--- config.mk ---
export PLATFORM = asap7
export DESIGN_NAME = regfile_wb_arbiter
export DESIGN_NICKNAME = d
export VERILOG_FILES = /design/src/rtl/regfile_wb_arbiter.sv
export SDC_FILE = /design/constraint.sdc
export NUM_CORES = 1
export LEC_CHECK = 0
export BUFFER_PORTS_ARGS = -buffer_cell BUFx2_ASAP7_75t_R
export CELL_PAD_IN_SITES_DETAIL_PLACEMENT = 0
export CELL_PAD_IN_SITES_GLOBAL_PLACEMENT = 1
export CORE_MARGIN = 1.5
export CORE_UTILIZATION = 39
export CORNER = BC
export CTS_BUF_LIST = BUFx4_ASAP7_75t_R BUFx8_ASAP7_75t_R
export CTS_CLUSTER_DIAMETER = 10
export DETAILED_ROUTE_END_ITERATION = 8
export PLACE_DENSITY = 0.86
export SYNTH_ARGS = -nofsm -noshare
export SYNTH_HDL_FRONTEND = slang
export SYNTH_SLANG_ARGS = --single-unit
--- constraint.sdc ---
# times in ps, capacitances in fF
create_clock -name clk -period 245 [get_ports clk]
set_clock_uncertainty 5 [all_clocks]
set_input_delay 49 -clock clk [delete_from_list [all_inputs] [get_ports clk]]
set_output_delay 49 -clock clk [all_outputs]
set_load 1 [all_outputs]
--- src/rtl/regfile_wb_arbiter.sv ---
// Writeback arbiter in front of register_file: round-robin between ALU and load
// unit, one registered write per cycle, plus a pending-register scoreboard for hazards.
module regfile_wb_arbiter (
    input  logic        clk,
    input  logic        rst_n,
    input  logic        alu_valid,
    input  logic [4:0]  alu_rd,
    input  logic [31:0] alu_data,
    output logic        alu_ready,
    input  logic        mem_valid,
    input  logic [4:0]  mem_rd,
    input  logic [31:0] mem_data,
    output logic        mem_ready,
    input  logic        issue_valid,
    input  logic [4:0]  issue_rd,
    output logic        issue_ready,
    input  logic [4:0]  rs,
    input  logic [4:0]  rt,
    output logic        hazard,
    output logic        regWrite,
    output logic [4:0]  regd,
    output logic [31:0] dataWrite,
    output logic        idle
);

    typedef enum logic {
        GRANT_ALU = 1'b0,
        GRANT_MEM = 1'b1
    } grant_t;

    grant_t      last_grant;
    logic [31:0] pending;
    logic [31:0] pending_next;
    logic        alu_win;
    logic        mem_win;

    // Under contention the requester that did not win last time is served.
    always_comb begin
        alu_win = 1'b0;
        mem_win = 1'b0;
        if (alu_valid && mem_valid) begin
            alu_win = (last_grant == GRANT_MEM);
            mem_win = (last_grant == GRANT_ALU);
        end else begin
            alu_win = alu_valid;
            mem_win = mem_valid;
        end
    end

    assign alu_ready = alu_win;
    assign mem_ready = mem_win;

    always_ff @(posedge clk or negedge rst_n) begin
        if (!rst_n) begin
            last_grant <= GRANT_MEM;
            regWrite   <= 1'b0;
            regd       <= 5'd0;
            dataWrite  <= 32'd0;
        end else if (alu_win) begin
            last_grant <= GRANT_ALU;
            regWrite   <= 1'b1;
            regd       <= alu_rd;
            dataWrite  <= alu_data;
        end else if (mem_win) begin
            last_grant <= GRANT_MEM;
            regWrite   <= 1'b1;
            regd       <= mem_rd;
            dataWrite  <= mem_data;
        end else begin
            regWrite   <= 1'b0;
        end
    end

    assign issue_ready = ~pending[issue_rd];

    // The set is applied after the clear so a same-register collision keeps the bit.
    always_comb begin
        pending_next = pending;
        if (regWrite) begin
            pending_next[regd] = 1'b0;
        end
        if (issue_valid && issue_ready) begin
            pending_next[issue_rd] = 1'b1;
        end
    end

    always_ff @(posedge clk or negedge rst_n) begin
        if (!rst_n) begin
            pending <= 32'd0;
        end else begin
            pending <= pending_next;
        end
    end

    assign hazard = pending[rs] | pending[rt];
    assign idle   = (pending == 32'd0) && !regWrite;

endmodule

==> results.yml <==
timing:
  hold_violations: 0
  rsz0062_at_grt: "true"
  final.min_clock_period_ps: 287
  max_freq_mhz: 3490
  finalSetupTns_ps: -121
  tightestPinTransition_ps: 122
  hold_slack_ps: 4.76
  slew_headroom_pct: 61.8
  setup_viol: 3
  post-route-period-util_pct: 117
  slew_violations: 0
  finalWorstSetupSlack_ps: -41.7
drt:
  routed_wl_mm: 2.06
  antenna_left: 0
  vias: 6784
  drc: 0
  drtIter0Drc: 309
  wl_per_cell_um: 2.24
  first_pass_iters: 4
  avgViaCountPerCell: 7.39
placed_design:
  dp_cells: 895
  dp_hpwl_mm: 1.63
  place_congestion: 0.592
  portBuffers: 136
pwr:
  p_leak_nw: 45.3
  ir_drop_mv: 4.02
  powerDensity_nw_per_um2: 17600
worst_setup_path:
  worstPathRequired_ps: 191
  worst-r2r-cell-count: 9
  path_class: "flop to output pin"
  r2r_start: "pending[19]$_DFF_PN0_"
  crit_arrival_ps: 233
  r2r_setup_slack_ps: 4
  start_kind: "flop"
  timing.rr.end: "pending[24]$_DFF_PN0_"
  path_max_fanout: 3
  cp-end-kind: "output pin"
cells_and_area:
  final_cells: 918
  area_growth_pct: 26.8
  nets: 911
  fillers: 995
  drive_gt1_share_pct: 32.8
  antenna_cells: 0
clocking:
  clk_path_buf_depth: 2
  cts_sinks: 71
  cts_tree: "built"
  cts_root_buf: "BUFx4"
  cts.hold.buffers_added: 0
  clock_latency_ps: 48
  cts.reportedPaths.clkPinSlew_ps: 17
  cts_buffers: 9
  cts_max_level: 3
floorplan:
  ios: 137
  dieArea_um2: 275
  core_area_um2: 179
  start_util_pct: 40.1
  die_w_um: 16.6
  rows: 49
  dieHeight_um: 16.6
synth:
  yosys_warnings: 1
  ys.flop_type: "DFFASRHQNx1"
  post_synth_instance_area_um2: 71.9
  synth_cells: 587
  synth_area_leaders: "DFFASRHQNx1 37%, AO32x1 11%, AO21x1 11%"
  synth.ff_latch_count: 71
  ys_seq_area_share_pct: 37.4
  yosysTopAreaCell: "DFFASRHQNx1"
  synth-async-reset-ratio_pct: 100
  yosys.cell_types.count: 25
  synth_area_per_cell_um2: 0.123
  synth_top_area_share_pct: 37.4
hold_path:
  min_from: "alu_valid"
  hold_class: "input port to flop"
  min_to: "last_grant$_DFFE_PN1P_"
  hold_depth: 2
global_route:
  grt_first_pass_wirelength_mm: 3.14
  grt_pass1_vias: 6045
  grt_overflow: 0
  grt_max_degree: 40
  grt_usage_pct: 8.78
status:
  violations: "negative setup slack"
  status: "finished with violations"
flow_run:
  drv_cap: 0
==> sequential cells by signal, summed over array words and instances (netlist names) <==
register,flops
pending,32
regd,5
dataWrite,32
regWrite,1
last_grant,1
==> routing by layer <==
| metal | routed length, um | GRT usage, % | vias to the layer above |
|---|---|---|---|
| M3 | 983 | 17.5 | 627 |
| M5 | 79 | 2.42 | 0 |
| M7 | 0 | 0 | - |
| M6 | 0 | 0 | 0 |
| M1 | - | - | 2509 |
| M2 | 664 | 17.4 | 3571 |
| M4 | 330 | 5.65 | 77 |
==> layout by cell type (no fill, tap or decap), drive strengths merged, types with 23 or more instances in the layout <==
cell type	netlist	layout
BUF	41	200
AO21	88	88
INV	84	88
DFFASRHQN	71	71
TIEHI	1	71
AO32	69	69
NAND2	57	57
OA211	44	44
NOR2	41	41
OR3	25	25
AND3	23	23
==> stage by stage <==
stage                     setup WS [ps]  util [%]  cell area, um2  total power [mW]
after floorplan                   -15.5         -            75.3              1.11
after global placement            -20.4      49.5            88.8              1.30
after detailed placement          -22.2      49.5            88.8              1.31
after CTS                         -42.3      50.7            90.9              1.60
after global routing              -47.7      50.9            91.2              1.66
final                             -41.7      50.9            91.2              1.61
==> kinds of logic (layout without fill, tap and decap cells) <==
logic type | after synthesis | count (layout) | synth area share [%]
flops | 71 | 71 | 37.4
simple gates | 180 | 180 | 22.3
other cells | 1 | 71 | 0.0608
compound gates | 210 | 210 | 30.6
buf+inv | 125 | 288 | 9.61
==> repair_timing <==
| action | 4_1_cts | 5_1_grt |
|---|---|---|
| pin swaps | 8 | 6 |
| endpoints found under the setup margin | 3 | 3 |
| endpoints found under the hold margin | 0 | 0 |
| gates resized for setup | 4 | 1 |
| setup buffers | 6 | 3 |
==> power by group <==
| part | total [mW] | switching (mW) | internal, mW |
|---|---|---|---|
| clock | 0.267 | 0.154 | 0.113 |
| sequential | 0.631 | 0.115 | 0.516 |
| combinational | 0.711 | 0.337 | 0.374 |
| total | 1.61 | 0.606 | 1.00 |
==> final cells by class <==
type,count,area [um2],area share (%)
clock inverters,4,0.277,0.304
well taps,98,2.86,3.13
clock buffers,10,1.09,1.20
flip-flops and latches,71,26.9,29.5
tie cells,71,3.11,3.40
inverters,84,3.67,4.03
repair buffers,190,15.2,16.6
multi-input cells,390,38.1,41.8
==> cell usage after synthesis, types with 2 or more instances <==
master / number
NAND2x1: 57
OR3x1: 25
OA21x2: 5
OA211x2: 44
OR2x2: 13
AO32x1: 68
AND4x1: 8
AND3x1: 23
DFFASRHQNx1: 71
BUFx3: 4
BUFx6f: 2
BUFx2: 34
INVx1: 84
AND5x1: 2
AND2x2: 2
NOR2x1: 41
OR4x1: 9
AO21x1: 88
==> worst max path at each step <==
stage                           from     endpoint  slack, ps  cells after the start
5_1_grt        pending[19]$_DFF_PN0_       hazard        -48                      8
6_report       pending[19]$_DFF_PN0_  issue_ready        -42                      8
3_3_place_gp             issue_rd[1]  issue_ready        -20                      8
3_5_place_dp             issue_rd[1]  issue_ready        -22                      8
4_1_cts        pending[19]$_DFF_PN0_       hazard        -42                      8
2_1_floorplan            issue_rd[1]  issue_ready        -16                      9
==> critical path, stage by stage, from the launching register on <==
cell	delay, ps
DFFASRHQNx1	50
BUFx3	17
NAND2x1	5
OA211x2	26
OA21x2	17
OR4x1	26
AOI221x1	17
AND2x4	16
BUFx6f	11
Power figures use the tool's default switching activity.
